## src/rtl/wsp_pkg.sv

```systemverilog
// Shared types and constants for the wrapper serial port sequencer.
// The state encoding is common to the FSM and anything that observes it.
package wsp_pkg;

  localparam int MAX_LEN_DEF = 64;

  typedef enum logic [2:0] {
    IDLE    = 3'd0,
    CAPTURE = 3'd1,
    SHIFT   = 3'd2,
    UPDATE  = 3'd3,
    RESP    = 3'd4
  } wsp_state_e;

endpackage

```

## src/rtl/wsp_sequencer_if.sv

```systemverilog
// Command/response handshake plus WSP strobes between host, sequencer and chain.
// slave = sequencer side, master = host/chain side.
interface wsp_sequencer_if #(
  parameter int MAX_LEN = wsp_pkg::MAX_LEN_DEF,
  parameter int LEN_W   = $clog2(MAX_LEN + 1)
);

  logic               cmd_valid;
  logic               cmd_ready;
  logic               cmd_sel_wir;
  logic [LEN_W-1:0]   cmd_len;
  logic [MAX_LEN-1:0] cmd_data;
  logic               rsp_valid;
  logic               rsp_ready;
  logic [MAX_LEN-1:0] rsp_data;
  logic               rsp_err;
  logic               select_wir;
  logic               capture_wr;
  logic               shift_wr;
  logic               update_wr;
  logic               wsi;
  logic               wso;

  modport slave (
    input  cmd_valid, cmd_sel_wir, cmd_len, cmd_data, rsp_ready, wso,
    output cmd_ready, rsp_valid, rsp_data, rsp_err,
           select_wir, capture_wr, shift_wr, update_wr, wsi
  );

  modport master (
    output cmd_valid, cmd_sel_wir, cmd_len, cmd_data, rsp_ready, wso,
    input  cmd_ready, rsp_valid, rsp_data, rsp_err,
           select_wir, capture_wr, shift_wr, update_wr, wsi
  );

endinterface

```

## src/rtl/wsp_shifter.sv

```systemverilog
// Shift-in data register, shift-out response register and bit counter.
// o_next_bit exposes the bit that becomes current after the next shift edge.
module wsp_shifter
  import wsp_pkg::*;
#(
  parameter int MAX_LEN = MAX_LEN_DEF,
  parameter int LEN_W   = $clog2(MAX_LEN + 1)
) (
  input  logic               clk,
  input  logic               arst_n,
  input  logic               i_load,
  input  logic [LEN_W-1:0]   i_len,
  input  logic [MAX_LEN-1:0] i_data,
  input  logic               i_shift_en,
  input  logic               i_wso,
  output logic               o_cur_bit,
  output logic               o_next_bit,
  output logic               o_last,
  output logic               o_len_zero,
  output logic [MAX_LEN-1:0] o_rsp
);

  logic [MAX_LEN-1:0] r_data;
  logic [MAX_LEN-1:0] r_rsp;
  logic [LEN_W-1:0]   r_cnt;
  logic [LEN_W-1:0]   r_len;

  // Load on acceptance (response cleared so unshifted bits read 0), shift one bit per enable.
  always_ff @(posedge clk or negedge arst_n) begin
    if (!arst_n) begin
      r_data <= {MAX_LEN{1'b0}};
      r_rsp  <= {MAX_LEN{1'b0}};
      r_cnt  <= {LEN_W{1'b0}};
      r_len  <= {LEN_W{1'b0}};
    end else if (i_load) begin
      r_data <= i_data;
      r_rsp  <= {MAX_LEN{1'b0}};
      r_cnt  <= {LEN_W{1'b0}};
      r_len  <= i_len;
    end else if (i_shift_en) begin
      r_data <= r_data >> 1;
      r_cnt  <= r_cnt + LEN_W'(1);
      for (int i = 0; i < MAX_LEN; i++) begin
        if (r_cnt == LEN_W'(i)) begin
          r_rsp[i] <= i_wso;
        end
      end
    end
  end

  assign o_cur_bit  = r_data[0];
  assign o_next_bit = r_data[1];
  assign o_last     = ((r_cnt + LEN_W'(1)) == r_len);
  assign o_len_zero = (r_len == {LEN_W{1'b0}});
  assign o_rsp      = r_rsp;

endmodule

```

## src/rtl/wsp_sequencer.sv

```systemverilog
// WSP initiator: runs one capture/shift/update scan per accepted command
// and returns the sampled wso bits on the response handshake.
module wsp_sequencer
  import wsp_pkg::*;
#(
  parameter int MAX_LEN = MAX_LEN_DEF,
  parameter int LEN_W   = $clog2(MAX_LEN + 1)
) (
  input  logic            clk,
  input  logic            arst_n,
  wsp_sequencer_if.slave  bus
);

  wsp_state_e r_state;
  logic       r_cmd_ready;
  logic       r_rsp_valid;
  logic       r_rsp_err;
  logic       r_select_wir;
  logic       r_capture_wr;
  logic       r_shift_wr;
  logic       r_update_wr;
  logic       r_wsi;

  logic               w_accept;
  logic [LEN_W-1:0]   w_len;
  logic               w_err;
  logic               w_cur_bit;
  logic               w_next_bit;
  logic               w_last;
  logic               w_len_zero;
  logic [MAX_LEN-1:0] w_rsp;

  assign w_accept = (r_state == IDLE) && bus.cmd_valid && r_cmd_ready;

  // Overlong requests are clamped to the chain length and flagged.
  always_comb begin
    w_len = bus.cmd_len;
    w_err = 1'b0;
    if (bus.cmd_len > LEN_W'(MAX_LEN)) begin
      w_len = LEN_W'(MAX_LEN);
      w_err = 1'b1;
    end else begin
      w_len = bus.cmd_len;
      w_err = 1'b0;
    end
  end

  wsp_shifter #(
    .MAX_LEN (MAX_LEN),
    .LEN_W   (LEN_W)
  ) u_shifter (
    .clk        (clk),
    .arst_n     (arst_n),
    .i_load     (w_accept),
    .i_len      (w_len),
    .i_data     (bus.cmd_data),
    .i_shift_en (r_shift_wr),
    .i_wso      (bus.wso),
    .o_cur_bit  (w_cur_bit),
    .o_next_bit (w_next_bit),
    .o_last     (w_last),
    .o_len_zero (w_len_zero),
    .o_rsp      (w_rsp)
  );

  // Scan FSM; every strobe is set one edge ahead of the state it belongs to.
  always_ff @(posedge clk or negedge arst_n) begin
    if (!arst_n) begin
      r_state      <= IDLE;
      r_cmd_ready  <= 1'b1;
      r_rsp_valid  <= 1'b0;
      r_rsp_err    <= 1'b0;
      r_select_wir <= 1'b0;
      r_capture_wr <= 1'b0;
      r_shift_wr   <= 1'b0;
      r_update_wr  <= 1'b0;
      r_wsi        <= 1'b0;
    end else begin
      case (r_state)
        IDLE: begin
          if (w_accept) begin
            r_state      <= CAPTURE;
            r_cmd_ready  <= 1'b0;
            r_capture_wr <= 1'b1;
            r_select_wir <= bus.cmd_sel_wir;
            r_rsp_err    <= w_err;
          end
        end
        CAPTURE: begin
          r_capture_wr <= 1'b0;
          if (w_len_zero) begin
            r_state     <= UPDATE;
            r_update_wr <= 1'b1;
          end else begin
            r_state    <= SHIFT;
            r_shift_wr <= 1'b1;
            r_wsi      <= w_cur_bit;
          end
        end
        SHIFT: begin
          if (w_last) begin
            r_state     <= UPDATE;
            r_shift_wr  <= 1'b0;
            r_wsi       <= 1'b0;
            r_update_wr <= 1'b1;
          end else begin
            r_wsi <= w_next_bit;
          end
        end
        UPDATE: begin
          r_state      <= RESP;
          r_update_wr  <= 1'b0;
          r_select_wir <= 1'b0;
          r_rsp_valid  <= 1'b1;
        end
        RESP: begin
          if (bus.rsp_ready) begin
            r_state     <= IDLE;
            r_rsp_valid <= 1'b0;
            r_cmd_ready <= 1'b1;
          end
        end
        default: begin
          r_state      <= IDLE;
          r_cmd_ready  <= 1'b1;
          r_rsp_valid  <= 1'b0;
          r_select_wir <= 1'b0;
          r_capture_wr <= 1'b0;
          r_shift_wr   <= 1'b0;
          r_update_wr  <= 1'b0;
          r_wsi        <= 1'b0;
        end
      endcase
    end
  end

  assign bus.cmd_ready  = r_cmd_ready;
  assign bus.rsp_valid  = r_rsp_valid;
  assign bus.rsp_data   = w_rsp;
  assign bus.rsp_err    = r_rsp_err;
  assign bus.select_wir = r_select_wir;
  assign bus.capture_wr = r_capture_wr;
  assign bus.shift_wr   = r_shift_wr;
  assign bus.update_wr  = r_update_wr;
  assign bus.wsi        = r_wsi;

endmodule

```

## src/flat_wrapper.sv

```systemverilog
// flat-port wrapper written by rule: the top's interface ports become plain ports
module wsp_sequencer_flat import wsp_pkg::*;
#(
  parameter int MAX_LEN = MAX_LEN_DEF,
  parameter int LEN_W   = $clog2(MAX_LEN + 1)
)
  (clk, arst_n, bus_cmd_valid, bus_cmd_sel_wir, bus_cmd_len, bus_cmd_data, bus_rsp_ready, bus_wso, bus_cmd_ready, bus_rsp_valid, bus_rsp_data, bus_rsp_err, bus_select_wir, bus_capture_wr, bus_shift_wr, bus_update_wr, bus_wsi);
  wsp_sequencer_if #(.MAX_LEN(MAX_LEN), .LEN_W(LEN_W)) bus_i ();
  input  logic clk;
  input  logic arst_n;
  input wire logic [$bits(bus_i.cmd_valid)-1:0] bus_cmd_valid;
  input wire logic [$bits(bus_i.cmd_sel_wir)-1:0] bus_cmd_sel_wir;
  input wire logic [$bits(bus_i.cmd_len)-1:0] bus_cmd_len;
  input wire logic [$bits(bus_i.cmd_data)-1:0] bus_cmd_data;
  input wire logic [$bits(bus_i.rsp_ready)-1:0] bus_rsp_ready;
  input wire logic [$bits(bus_i.wso)-1:0] bus_wso;
  output wire logic [$bits(bus_i.cmd_ready)-1:0] bus_cmd_ready;
  output wire logic [$bits(bus_i.rsp_valid)-1:0] bus_rsp_valid;
  output wire logic [$bits(bus_i.rsp_data)-1:0] bus_rsp_data;
  output wire logic [$bits(bus_i.rsp_err)-1:0] bus_rsp_err;
  output wire logic [$bits(bus_i.select_wir)-1:0] bus_select_wir;
  output wire logic [$bits(bus_i.capture_wr)-1:0] bus_capture_wr;
  output wire logic [$bits(bus_i.shift_wr)-1:0] bus_shift_wr;
  output wire logic [$bits(bus_i.update_wr)-1:0] bus_update_wr;
  output wire logic [$bits(bus_i.wsi)-1:0] bus_wsi;
  assign bus_i.cmd_valid = bus_cmd_valid;
  assign bus_i.cmd_sel_wir = bus_cmd_sel_wir;
  assign bus_i.cmd_len = bus_cmd_len;
  assign bus_i.cmd_data = bus_cmd_data;
  assign bus_i.rsp_ready = bus_rsp_ready;
  assign bus_i.wso = bus_wso;
  assign bus_cmd_ready = bus_i.cmd_ready;
  assign bus_rsp_valid = bus_i.rsp_valid;
  assign bus_rsp_data = bus_i.rsp_data;
  assign bus_rsp_err = bus_i.rsp_err;
  assign bus_select_wir = bus_i.select_wir;
  assign bus_capture_wr = bus_i.capture_wr;
  assign bus_shift_wr = bus_i.shift_wr;
  assign bus_update_wr = bus_i.update_wr;
  assign bus_wsi = bus_i.wsi;
  wsp_sequencer #(.MAX_LEN(MAX_LEN), .LEN_W(LEN_W)) u_core (.clk(clk), .arst_n(arst_n), .bus(bus_i));
endmodule
```

## config.mk

```make
export PLATFORM = asap7
export DESIGN_NAME = wsp_sequencer_flat
export DESIGN_NICKNAME = d
export VERILOG_FILES = /design/src/rtl/wsp_pkg.sv /design/src/rtl/wsp_sequencer_if.sv /design/src/rtl/wsp_shifter.sv /design/src/rtl/wsp_sequencer.sv /design/src/flat_wrapper.sv
export SDC_FILE = /design/constraint.sdc
export NUM_CORES = 1
export LEC_CHECK = 0
export BUFFER_PORTS_ARGS = -buffer_cell BUFx2_ASAP7_75t_R
export CORE_UTILIZATION = 55
export CORNER = BC
export DETAILED_ROUTE_END_ITERATION = 8
export GPL_TIMING_DRIVEN = 0
export PLACE_DENSITY_LB_ADDON = 0.25
export SETUP_SLACK_MARGIN = 10.0
export SLEW_MARGIN = 20
export SYNTH_ARGS = -nofsm -noshare
export SYNTH_HDL_FRONTEND = slang
export SYNTH_HIERARCHICAL = 1
export SYNTH_MINIMUM_KEEP_SIZE = 0
export SYNTH_SLANG_ARGS = --single-unit
```

## constraint.sdc

```tcl
# times in ps, capacitances in fF
create_clock -name clk -period 434 [get_ports clk]
set_input_delay 21.7 -clock clk [delete_from_list [all_inputs] [get_ports clk]]
set_output_delay 21.7 -clock clk [all_outputs]
set_load 10 [all_outputs]
```

==> impl_metrics.env, run 1 <==
export IMPL_cp_end_kind="flop"
export IMPL_nets=1481
export IMPL_yosysTopAreaCell="DFFASRHQNx1"
export IMPL_setup_viol_count_final=0
export IMPL_synth_top_area_share_pct=48.3
export IMPL_n_fill_cell=1006
export IMPL_rsz0062_at_grt="no"
export IMPL_drtAntennaViolNets=0
export IMPL_grt_total_usage_pct=13.3
export IMPL_drt_drc_violations_left=0
export IMPL_crit_chain="BUFx6f, AND2x4, AND3x1, BUFx6f, BUFx2, INVx2, BUFx2, BUFx2, OA211x2"
export IMPL_ys_warn_count=34
export IMPL_antennaDiodeCount=0
export IMPL_power_w=0.00317
export IMPL_tightestPinTransition_ps=123
export IMPL_swShare_pct=42.0
export IMPL_finalMaxSlewViolations=0
export IMPL_yosysSeqAreaShare_pct=48.3
export IMPL_hold_end="u_core/u_shifter/o_rsp[63]"
export IMPL_routed_wirelength_um=3070
export IMPL_min_path_type="primary input to flop"
export IMPL_ctsLongestPathBuffers=2
export IMPL_first_global_vias=9770
export IMPL_yosysUniqueCellTypes=34
export IMPL_cts_setup_buffers=0
export IMPL_worstSetupStartpoint="u_core/r_state[0]"
export IMPL_power_switching_w=0.00133
export IMPL_finalHoldViolations=0
export IMPL_port_buffers=147
export IMPL_cts_tree="done"
export IMPL_power_frac_clock_pct=15.1
export IMPL_critPathMostFrequentCell="BUFx2"
export IMPL_min_from="bus_wso"
export IMPL_r2r_slack_ps=174
export IMPL_cp_start_kind="flop"
export IMPL_io_pins=149
export IMPL_dp_hpwl_um=1890
export IMPL_vias=10479
export IMPL_routedWlPerCell_um=2.01
export IMPL_die_w_um=16.8
export IMPL_drv_cap=0
export IMPL_timing_rr_end="u_core/u_shifter/r_cnt[3]"
export IMPL_grt_max_degree=62
export IMPL_clk_insertion_delay_late_ps=63
export IMPL_holdPathStages=3
export IMPL_dr_pass1_iters=4
export IMPL_cp_arrival_ps=315
export IMPL_start_util_pct=55.8
export IMPL_timing_hold_ws_ps=5.08
export IMPL_status="completed"
export IMPL_cp_required_ps=490
export IMPL_p_leak_nw=85.3
export IMPL_timing_final_ws_setup_ps=174
export IMPL_grt_pass1_wl_um=4870
export IMPL_fmax_mhz=3850
export IMPL_placed_area_um2=141
export IMPL_internal_power_w=0.00184
export IMPL_cpPeakStageDelay_ps=43
export IMPL_setup_tns_ps=0
export IMPL_cts_made_buffers=17
export IMPL_gp_congestion=0.577
export IMPL_syn_cell_area_um2=120
export IMPL_drive_above_1_share_pct=45.4
export IMPL_finClkSkew_ps=5.01
export IMPL_gr_total_overflow=0
export IMPL_critPathKind="flop to flop"
export IMPL_combPwrFrac_pct=55.7
export IMPL_finalCriticalPeriod_ps=260
export IMPL_core_area_um2=215
export IMPL_synth_cells=869
export IMPL_wl_m4_um=416
export IMPL_worstPathMaxFanout=10
export IMPL_period_share_pct=59.9
export IMPL_path_delay_family="buffers and inverters"
export IMPL_ys_seq_elements=153
export IMPL_async_reset_ff_share_pct=100
export IMPL_viasPerCell=6.87
export IMPL_path_buf_inv=6
export IMPL_htree_levels=4
export IMPL_cts_resized=0
export IMPL_area_delta_synth_final_pct=34.7
export IMPL_wl_m2_um=958
export IMPL_initialDrtViolationCount=284
export IMPL_syn_avg_cell_area_um2=0.138
export IMPL_power_density_mw_per_mm2=19600
export IMPL_power_share_sequential_pct=29.1
export IMPL_ys_top_cells_by_area="DFFASRHQNx1, OA211x2, AO21x1"
export IMPL_stdcell_area_um2=162
export IMPL_ir_drop_mv=7.29
export IMPL_m3_length_um=1610
export IMPL_rows=54
export IMPL_die_y_um=16.8
export IMPL_pre_cts_slack_ps=185
export IMPL_cts_root_buffer="BUFx4"
export IMPL_relSlewSlack_pct=61.5
export IMPL_clk_pin_slew_ps=14
export IMPL_reg2reg_depth=9
export IMPL_cts_sinks=153
export IMPL_crit_path_top_delay_cell="DFFASRHQNx1"
export IMPL_synth_ff_type="DFFASRHQNx1"
export IMPL_die_area_um2=281
export IMPL_r2r_start="u_core/r_state[0]"
[flip-flops by register name (all words and copies together) (netlist names)]
| signal | cells |
|---|---|
| u_core/bus.rsp_valid | 1 |
| u_core/bus.select_wir | 1 |
| u_core/bus.rsp_err | 1 |
| u_core/bus.capture_wr | 1 |
| u_core/u_shifter/o_rsp | 64 |
| u_core/bus.update_wr | 1 |
| u_core/u_shifter/r_len | 7 |
| u_core/bus.cmd_ready | 1 |
| u_core/bus.wsi | 1 |
| u_core/u_shifter/r_cnt | 7 |
| u_core/bus.shift_wr | 1 |
| u_core/r_state | 3 |
| u_core/u_shifter/r_data | 64 |
[repair_timing]
action                     in CTS  in global routing
hold endpoints to repair      111                  0
setup endpoints to repair       0                  0
hold buffers                  216                  0
[synthesized netlist by cell type (2+ instances only)]
master and number:
OR3x2 2, NOR2x2 2, XNOR2x2 6, AND4x2 2
AND4x1 20, AO21x1 145, DFFASRHQNx1 153, AO221x1 2
AND3x1 17, INVx2 2, OA211x2 129, XOR2x2 2
NAND2x1 135, TIEHIx1 2, XNOR2x1 2, AO21x2 2
BUFx3 14, BUFx6f 4, OR3x1 5, OA21x2 2
BUFx2 60, NOR2x1 9, INVx1 124, OAI21x1 4
AND2x2 15
[kinds of logic after synthesis]
group                     synth area share [%]
and+or+nand+nor                           15.9
buffers and inverters                     9.93
DFF                                       48.3
other                                   0.0729
xor gates and xnor gates                  1.36
AOI/OAI and AO/OA                         24.4
[worst max path at each step]
| stage | to | slack (ps) | cells past startpoint |
|---|---|---|---|
| after floorplan | u_core/bus.wsi | 202 | 9 |
| after global placement | u_core/bus.cmd_ready | 158 | 1 |
| after detailed placement | u_core/u_shifter/r_cnt[3] | 185 | 9 |
| after CTS | u_core/u_shifter/r_cnt[3] | 180 | 9 |
| after global routing | u_core/u_shifter/r_cnt[3] | 168 | 9 |
| final | u_core/u_shifter/r_cnt[3] | 174 | 9 |
[worst reg2reg max path, stage delays in order (launching register included)]
cell and delay [ps]:
DFFASRHQNx1 43, BUFx6f 18, AND2x4 20, AND3x1 21, BUFx6f 15, BUFx2 21
INVx2 20, BUFx2 30, BUFx2 30, OA211x2 36
[final cells by class]
cell class / count / area (um^2) / share of cell area (%)
sequential: 153 / 58.0 / 35.9
multi-input combinational: 508 / 50.0 / 30.9
timing repair buffer: 365 / 27.1 / 16.8
tie: 153 / 6.69 / 4.14
buffer: 79 / 6.30 / 3.90
inverter: 127 / 5.61 / 3.47
clock buffer: 20 / 3.69 / 2.28
tap: 108 / 3.15 / 1.95
clock inverter: 12 / 1.08 / 0.667
[routing by layer]
layer	up-vias	global-route usage (%)	part of all wire [%]
M6	0	0	0
M1	3817	-	-
M7	-	0	0
M3	941	29.1	53
M2	5623	29.1	31
M4	98	3.71	14
M5	0	3.03	2.6
[cells in the final DEF, fill, tap and decap left out, types with 2 or more instances in the layout]
cell type	n
BUFx2	424
DFFASRHQNx1	153
TIEHIx1	153
AO21x1	145
NAND2x1	135
OA211x2	129
INVx1	124
AND4x1	20
AND3x1	17
BUFx10	16
AND2x2	15
BUFx3	14
NOR2x1	9
XNOR2x2	6
INVx5	5
OR3x1	5
INVx3	4
INVx4	4
BUFx6f	4
OAI21x1	4
BUFx4	2
OA21x2	2
AO221x1	2
XOR2x2	2
AO21x2	2
BUFx16f	2
OR3x2	2
NOR2x2	2
XNOR2x1	2
AND4x2	2
INVx2	2
[power by group through the flow]
stage | combinational (W) | clock, W | sequential (W)
5_1_grt | 0.00182 | 0.000492 | 0.000933
3_3_place_gp | 0.00158 | 0 | 0.000929
3_5_place_dp | 0.00160 | 0 | 0.000929
4_1_cts | 0.00174 | 0.000478 | 0.000918
2_1_floorplan | 0.00135 | 0 | 0.000917
6_report | 0.00176 | 0.000479 | 0.000923
[through the flow]
step / utilization (%) / std cells
finish: 75.2 / 1525
global route: 75.2 / 1525
CTS: 75.2 / 1525
detailed placement: 65.7 / 1277
global placement: 65.4 / 1275
floorplan: - / 1020
No activity file was read; power rests on OpenSTA's default activity.
==> run 2, diff against run 1 <==
--- a/config.mk
+++ b/config.mk
@@ -6,7 +6,7 @@
 export NUM_CORES = 1
 export LEC_CHECK = 0
 export BUFFER_PORTS_ARGS = -buffer_cell BUFx2_ASAP7_75t_R
-export CORE_UTILIZATION = 55
+export CORE_UTILIZATION = 52
 export CORNER = BC
 export DETAILED_ROUTE_END_ITERATION = 8
 export GPL_TIMING_DRIVEN = 0
==> constraint.sdc (replaced) <==
# times in ps, capacitances in fF
create_clock -name clk -period 220 [get_ports clk]
set_input_delay 11 -clock clk [delete_from_list [all_inputs] [get_ports clk]]
set_output_delay 11 -clock clk [all_outputs]
set_load 10 [all_outputs]
==> impl_metrics.env, run 2 (synthesized netlist as in run 1, its figures left out) <==
export IMPL_status="finished, violations left"
export IMPL_violations="setup timing"
export IMPL_routedWlPerCell_um=2.28
export IMPL_initialDrtViolationCount=295
export IMPL_grt_total_usage_pct=13.4
export IMPL_final_cell_mix="BUFx2, DFFASRHQNx1, TIEHIx1"
export IMPL_finalMaxSlewViolations=0
export IMPL_gp_congestion=0.586
export IMPL_min_path_type="primary input to flop"
export IMPL_setup_viol_count_final=4
export IMPL_io_pins=149
export IMPL_crit_path_top_delay_cell="DFFASRHQNx1"
export IMPL_path_buf_inv=1
export IMPL_period_share_pct=108
export IMPL_multi_input_area_um2=50.1
export IMPL_finalHoldViolations=0
export IMPL_fmax_mhz=4200
export IMPL_dp_hpwl_um=1880
export IMPL_vias=11524
export IMPL_start_util_pct=53.4
export IMPL_cts_sinks=153
export IMPL_routed_wirelength_um=3730
export IMPL_critPathKind="flop to flop"
export IMPL_die_w_um=17.2
export IMPL_finalCriticalPeriod_ps=238
export IMPL_p_leak_nw=102
export IMPL_power_w=0.00622
export IMPL_area_delta_synth_final_pct=45.1
export IMPL_cp_arrival_ps=286
export IMPL_viasPerCell=7.04
export IMPL_dr_pass1_iters=4
export IMPL_rsz0062_at_grt="yes"
export IMPL_nets=1590
export IMPL_tightestPinTransition_ps=141
export IMPL_clk_insertion_delay_late_ps=63
export IMPL_drtAntennaViolNets=0
export IMPL_wl_m2_um=1090
export IMPL_n_fill_cell=949
export IMPL_ir_drop_mv=14.5
export IMPL_drt_drc_violations_left=0
export IMPL_core_area_um2=225
export IMPL_seq_area_um2=58.0
export IMPL_layout_commonest_cell="BUFx2"
export IMPL_ctsLongestPathBuffers=2
export IMPL_rows=55
export IMPL_timing_final_ws_setup_ps=-18.0
export IMPL_cp_required_ps=268
export IMPL_relSlewSlack_pct=55.9
export IMPL_crit_chain="OR3x2, OR2x6, OR3x1, XNOR2x1, AND4x2, INVx2, AND4x1, AO221x1, AO21x1"
export IMPL_drive_above_1_share_pct=49.5
export IMPL_drv_cap=0
export IMPL_port_buffers=147
export IMPL_path_delay_family="simple AND/OR/NAND/NOR gates"
export IMPL_m3_length_um=1940
export IMPL_grt_max_degree=61
export IMPL_cts_root_buffer="BUFx4"
export IMPL_grt_pass1_wl_um=5100
export IMPL_htree_levels=4
export IMPL_die_y_um=17.2
export IMPL_cp_start_kind="flop"
export IMPL_wl_m4_um=496
export IMPL_cp_end_kind="flop"
export IMPL_pre_cts_slack_ps=-20.6
export IMPL_worstPathMaxFanout=4
export IMPL_cts_made_buffers=17
export IMPL_cpPeakStageDelay_ps=50
export IMPL_gr_total_overflow=0
export IMPL_power_density_mw_per_mm2=35700
export IMPL_timing_hold_ws_ps=3.16
export IMPL_die_area_um2=296
export IMPL_first_global_vias=9956
export IMPL_cts_tree="done"
export IMPL_antennaDiodeCount=0
export IMPL_finClkSkew_ps=4.32
export IMPL_clk_pin_slew_ps=13
-- run 2: routing by layer --
metal  GRT usage (%)  vias to the layer above  share of wire [%]
M2              29.0                     6069                 29
M6                 0                        2              0.080
M1                 -                     4035                  -
M4              3.38                      178                 13
M7                 0                        -              0.054
M3              28.6                     1238                 52
M5              4.33                        2                5.3
-- run 2: final timing paths --
path                                            from                     endpoint  slack [ps]  cells past startpoint
setup / recovery           u_core/u_shifter/r_cnt[2]               u_core/bus.wsi         -18                      9
hold / removal                        bus_cmd_len[6]    u_core/u_shifter/r_len[6]           3                      5
setup reg to reg           u_core/u_shifter/r_cnt[2]               u_core/bus.wsi         -18                      9
hold reg to reg                 u_core/bus.rsp_valid         u_core/bus.rsp_valid          41                      1
max in group asynchronous                     arst_n   u_core/u_shifter/o_rsp[15]         126                      7
min in group asynchronous                     arst_n  u_core/u_shifter/r_data[30]           8                      6
-- run 2: timing repair --
| action | CTS | global route |
|---|---|---|
| pin swaps | 33 | 85 |
| setup buffers | 5 | 12 |
| endpoints found under the setup margin | 140 | 129 |
| hold endpoints to repair | 141 | 16 |
| gates cloned | 0 | 13 |
| gates resized for setup | 46 | 51 |
| hold buffers | 265 | 30 |
-- run 2: worst reg2reg max path, stage by stage, from the launching register on --
cell and delay, ps:
DFFASRHQNx1 50, OR3x2 36, OR2x6 22, OR3x1 24
XNOR2x1 17, AND4x2 16, INVx2 6, AND4x1 21
AO221x1 19, AO21x1 13
-- run 2: final cells by class --
cell class,count,share of cell area (%)
well taps,110,1.84
clock inverters,13,0.787
multi-input cells,508,28.7
plain buffers,79,5.16
inverters,127,3.31
clock buffers,19,2.08
repair buffers,472,20.8
tie cells,153,3.84
flip-flops and latches,153,33.3
repair inverters,2,0.167
-- run 2: report_power, final --
group          internal [W]  switching, W
combinational       0.00149       0.00195
sequential          0.00158      0.000243
clock              0.000492      0.000466
-- run 2: metrics by stage --
| stage | cells | instance area, um^2 | util, % | setup TNS [ps] |
|---|---|---|---|---|
| 2_1_floorplan | 1020 | 127 | - | -10.7 |
| 3_3_place_gp | 1277 | 141 | 62.6 | -983 |
| 3_5_place_dp | 1279 | 141 | 62.9 | -929 |
| 4_1_cts | 1581 | 168 | 74.7 | -39.9 |
| 5_1_grt | 1636 | 174 | 77.6 | -60.5 |
| 6_report | 1636 | 174 | 77.6 | -37.7 |
==> run 3, diff against run 2 <==
--- a/config.mk
+++ b/config.mk
@@ -5,8 +5,9 @@
 export SDC_FILE = /design/constraint.sdc
 export NUM_CORES = 1
 export LEC_CHECK = 0
+export ABC_AREA = 1
 export BUFFER_PORTS_ARGS = -buffer_cell BUFx2_ASAP7_75t_R
-export CORE_UTILIZATION = 52
+export CORE_UTILIZATION = 53
 export CORNER = BC
 export DETAILED_ROUTE_END_ITERATION = 8
 export GPL_TIMING_DRIVEN = 0
==> impl_metrics.env, run 3 <==
export IMPL_ir_drop_mv=15.6
export IMPL_initialDrtViolationCount=222
export IMPL_cts_made_buffers=17
export IMPL_io_pins=149
export IMPL_syn_avg_cell_area_um2=0.140
export IMPL_port_buffers=148
export IMPL_layout_commonest_cell="BUFx2"
export IMPL_cts_root_buffer="BUFx4"
export IMPL_ctsLongestPathBuffers=2
export IMPL_grt_total_usage_pct=12.7
export IMPL_finalCriticalPeriod_ps=225
export IMPL_p_leak_nw=104
export IMPL_syn_cell_area_um2=128
export IMPL_viasPerCell=6.60
export IMPL_power_density_mw_per_mm2=39300
export IMPL_critPathKind="flop to flop"
export IMPL_cp_end_kind="flop"
export IMPL_crit_chain="BUFx12, NAND2x2, NOR2x2, NAND2x2, INVx2, BUFx6f, BUFx6f, NOR2x2, INVx5, BUFx6f, BUFx12f, OAI22x1"
export IMPL_grt_pass1_wl_um=5030
export IMPL_cp_start_kind="flop"
export IMPL_r2r_slack_ps=-5
export IMPL_timing_hold_ws_ps=6.00
export IMPL_rows=57
export IMPL_start_util_pct=53.6
export IMPL_drtAntennaViolNets=0
export IMPL_finalHoldViolations=0
export IMPL_dr_pass1_iters=4
export IMPL_critPathMostFrequentCell="BUFx6f"
export IMPL_cts_tree="done"
export IMPL_cts_sinks=153
export IMPL_dp_hpwl_um=1910
export IMPL_vias=11325
export IMPL_reg2reg_depth=12
export IMPL_relSlewSlack_pct=44.4
export IMPL_worstPathMaxFanout=6
export IMPL_grt_max_degree=59
export IMPL_synth_ff_type="DFFASRHQNx1"
export IMPL_drv_cap=0
export IMPL_r2r_start="u_core/r_state[0]"
export IMPL_finClkSkew_ps=4.20
export IMPL_ys_seq_elements=153
export IMPL_finalMaxSlewViolations=0
export IMPL_area_delta_synth_final_pct=48.5
export IMPL_seq_area_um2=58.0
export IMPL_ys_top_cells_by_area="DFFASRHQNx1, OA21x2, OAI22x1"
export IMPL_rsz0062_at_grt="yes"
export IMPL_clk_insertion_delay_late_ps=63
export IMPL_min_path_type="primary input to flop"
export IMPL_setup_viol_count_final=30
export IMPL_core_area_um2=239
export IMPL_cpPeakStageDelay_ps=42
export IMPL_timing_rr_end="u_core/u_shifter/r_data[26]"
export IMPL_crit_path_top_delay_cell="DFFASRHQNx1"
export IMPL_yosysMostFrequentCell="INVx1"
export IMPL_crit_end="u_core/u_shifter/r_data[26]"
export IMPL_die_y_um=17.5
export IMPL_async_reset_ff_share_pct=100
export IMPL_cp_arrival_ps=272
export IMPL_routedWlPerCell_um=2.08
export IMPL_synth_common_cells="INVx1, DFFASRHQNx1, OA21x2"
export IMPL_gr_total_overflow=0
export IMPL_worstSetupStartpoint="u_core/r_state[0]"
export IMPL_clk_pin_slew_ps=13
export IMPL_drive_above_1_share_pct=48.8
export IMPL_routed_wirelength_um=3570
export IMPL_ys_warn_count=34
export IMPL_pre_cts_slack_ps=-32.2
export IMPL_final_cell_mix="BUFx2, INVx1, DFFASRHQNx1, TIEHIx1, OA21x2"
export IMPL_die_w_um=17.5
export IMPL_period_share_pct=102
export IMPL_yosysTopAreaCell="DFFASRHQNx1"
export IMPL_synth_top_area_share_pct=45.4
export IMPL_cp_required_ps=267
export IMPL_first_global_vias=10169
export IMPL_multi_input_area_um2=58.9
export IMPL_drt_drc_violations_left=0
export IMPL_yosysSeqAreaShare_pct=45.4
export IMPL_htree_levels=4
export IMPL_status="finished, violations left"
export IMPL_yosysUniqueCellTypes=36
export IMPL_fmax_mhz=4450
export IMPL_violations="setup timing"
export IMPL_nets=1666
export IMPL_die_area_um2=307
export IMPL_n_fill_cell=1075
export IMPL_synth_cells=915
export IMPL_antennaDiodeCount=0
export IMPL_tightestPinTransition_ps=178
export IMPL_gp_congestion=0.553
export IMPL_timing_final_ws_setup_ps=-4.62
==> run 3: cell count changes in the layout (fill, tap and decap cells not counted), moves of 54 or more <==
| cell | change |
|---|---|
| NAND2x1 | -54 |
| NOR2x1 | +61 |
| OA21x2 | +121 |
| OAI22x1 | +60 |
| AO21x1 | -131 |
| OA211x2 | -129 |
| AOI21x1 | +70 |
==> run 3: per-layer routing <==
| layer | track usage, % | vias to the layer above | wire length, um |
|---|---|---|---|
| M7 | 0 | - | 0 |
| M4 | 3.36 | 129 | 426 |
| M2 | 28.2 | 6111 | 1130 |
| M1 | - | 4133 | - |
| M3 | 27.2 | 952 | 1870 |
| M5 | 3.11 | 0 | 136 |
| M6 | 0 | 0 | 0 |
==> run 3: report_power, final <==
group	switching, W	internal (W)	total (W)
clock network	0.000459	0.000552	0.00101
registers	0.000359	0.00166	0.00202
logic	0.00251	0.00192	0.00443
total	0.00333	0.00413	0.00746
==> run 3: cell families (layout without fill, tap and decap cells) <==
family	count (synthesis)	after routing	share of synthesized area, %
AOI/OAI and AO/OA	296	296	26.8
and+or+nand+nor	233	235	17.4
buffers and inverters	227	761	9.83
DFF	153	153	45.4
xor gates and xnor gates	4	4	0.514
other	2	153	0.0685
==> run 3: final cells by class <==
class,count,share of cell area (%)
timing repair buffer,501,21.3
buffer,55,4.61
inverter,172,4.18
tap,114,1.75
sequential,153,30.6
clock inverter,11,0.745
multi-input combinational,535,31.0
clock buffer,21,2.17
tie,153,3.53
timing repair inverter,1,0.0768
==> run 3: worst min path at each step <==
stage / endpoint / startpoint / slack [ps] / cells past startpoint
after CTS: u_core/u_shifter/r_data[15] / bus_cmd_data[15] / -14 / 5
after global routing: u_core/bus.rsp_valid / bus_rsp_ready / 6 / 7
after floorplan: u_core/bus.cmd_ready / arst_n / -15 / 0
after detailed placement: u_core/u_shifter/r_data[45] / bus_cmd_data[45] / 26 / 3
final: u_core/bus.rsp_valid / bus_rsp_ready / 6 / 7
after global placement: u_core/u_shifter/r_data[60] / bus_cmd_data[60] / 26 / 3
==> run 3: timing repair <==
item	4_1_cts	5_1_grt
endpoints found under the setup margin	146	146
gates cloned	8	12
pin swaps	14	89
hold buffers	280	16
setup buffers	20	18
hold endpoints to repair	160	10
resized for setup	49	95
==> run 3: critical path, delay by kind of cell (launching register included) <==
| family | cells | cell delay [ps] |
|---|---|---|
| buf+inv | 7 | 100 |
| flops | 1 | 42 |
| simple gates | 4 | 47 |
| compound gates | 1 | 11 |
==> run 3: through the flow <==
step                power [W]  setup TNS, ps  cell area, um^2  std cells  util [%]
detailed placement    0.00568          -3494              151       1330      63.3
CTS                   0.00694              0              181       1670      76.0
finish                0.00746          -71.2              190       1716      79.6
global placement      0.00564          -3353              150       1328      63.0
floorplan             0.00511           -541              136       1066         -
global route          0.00764           -318              190       1716      79.6
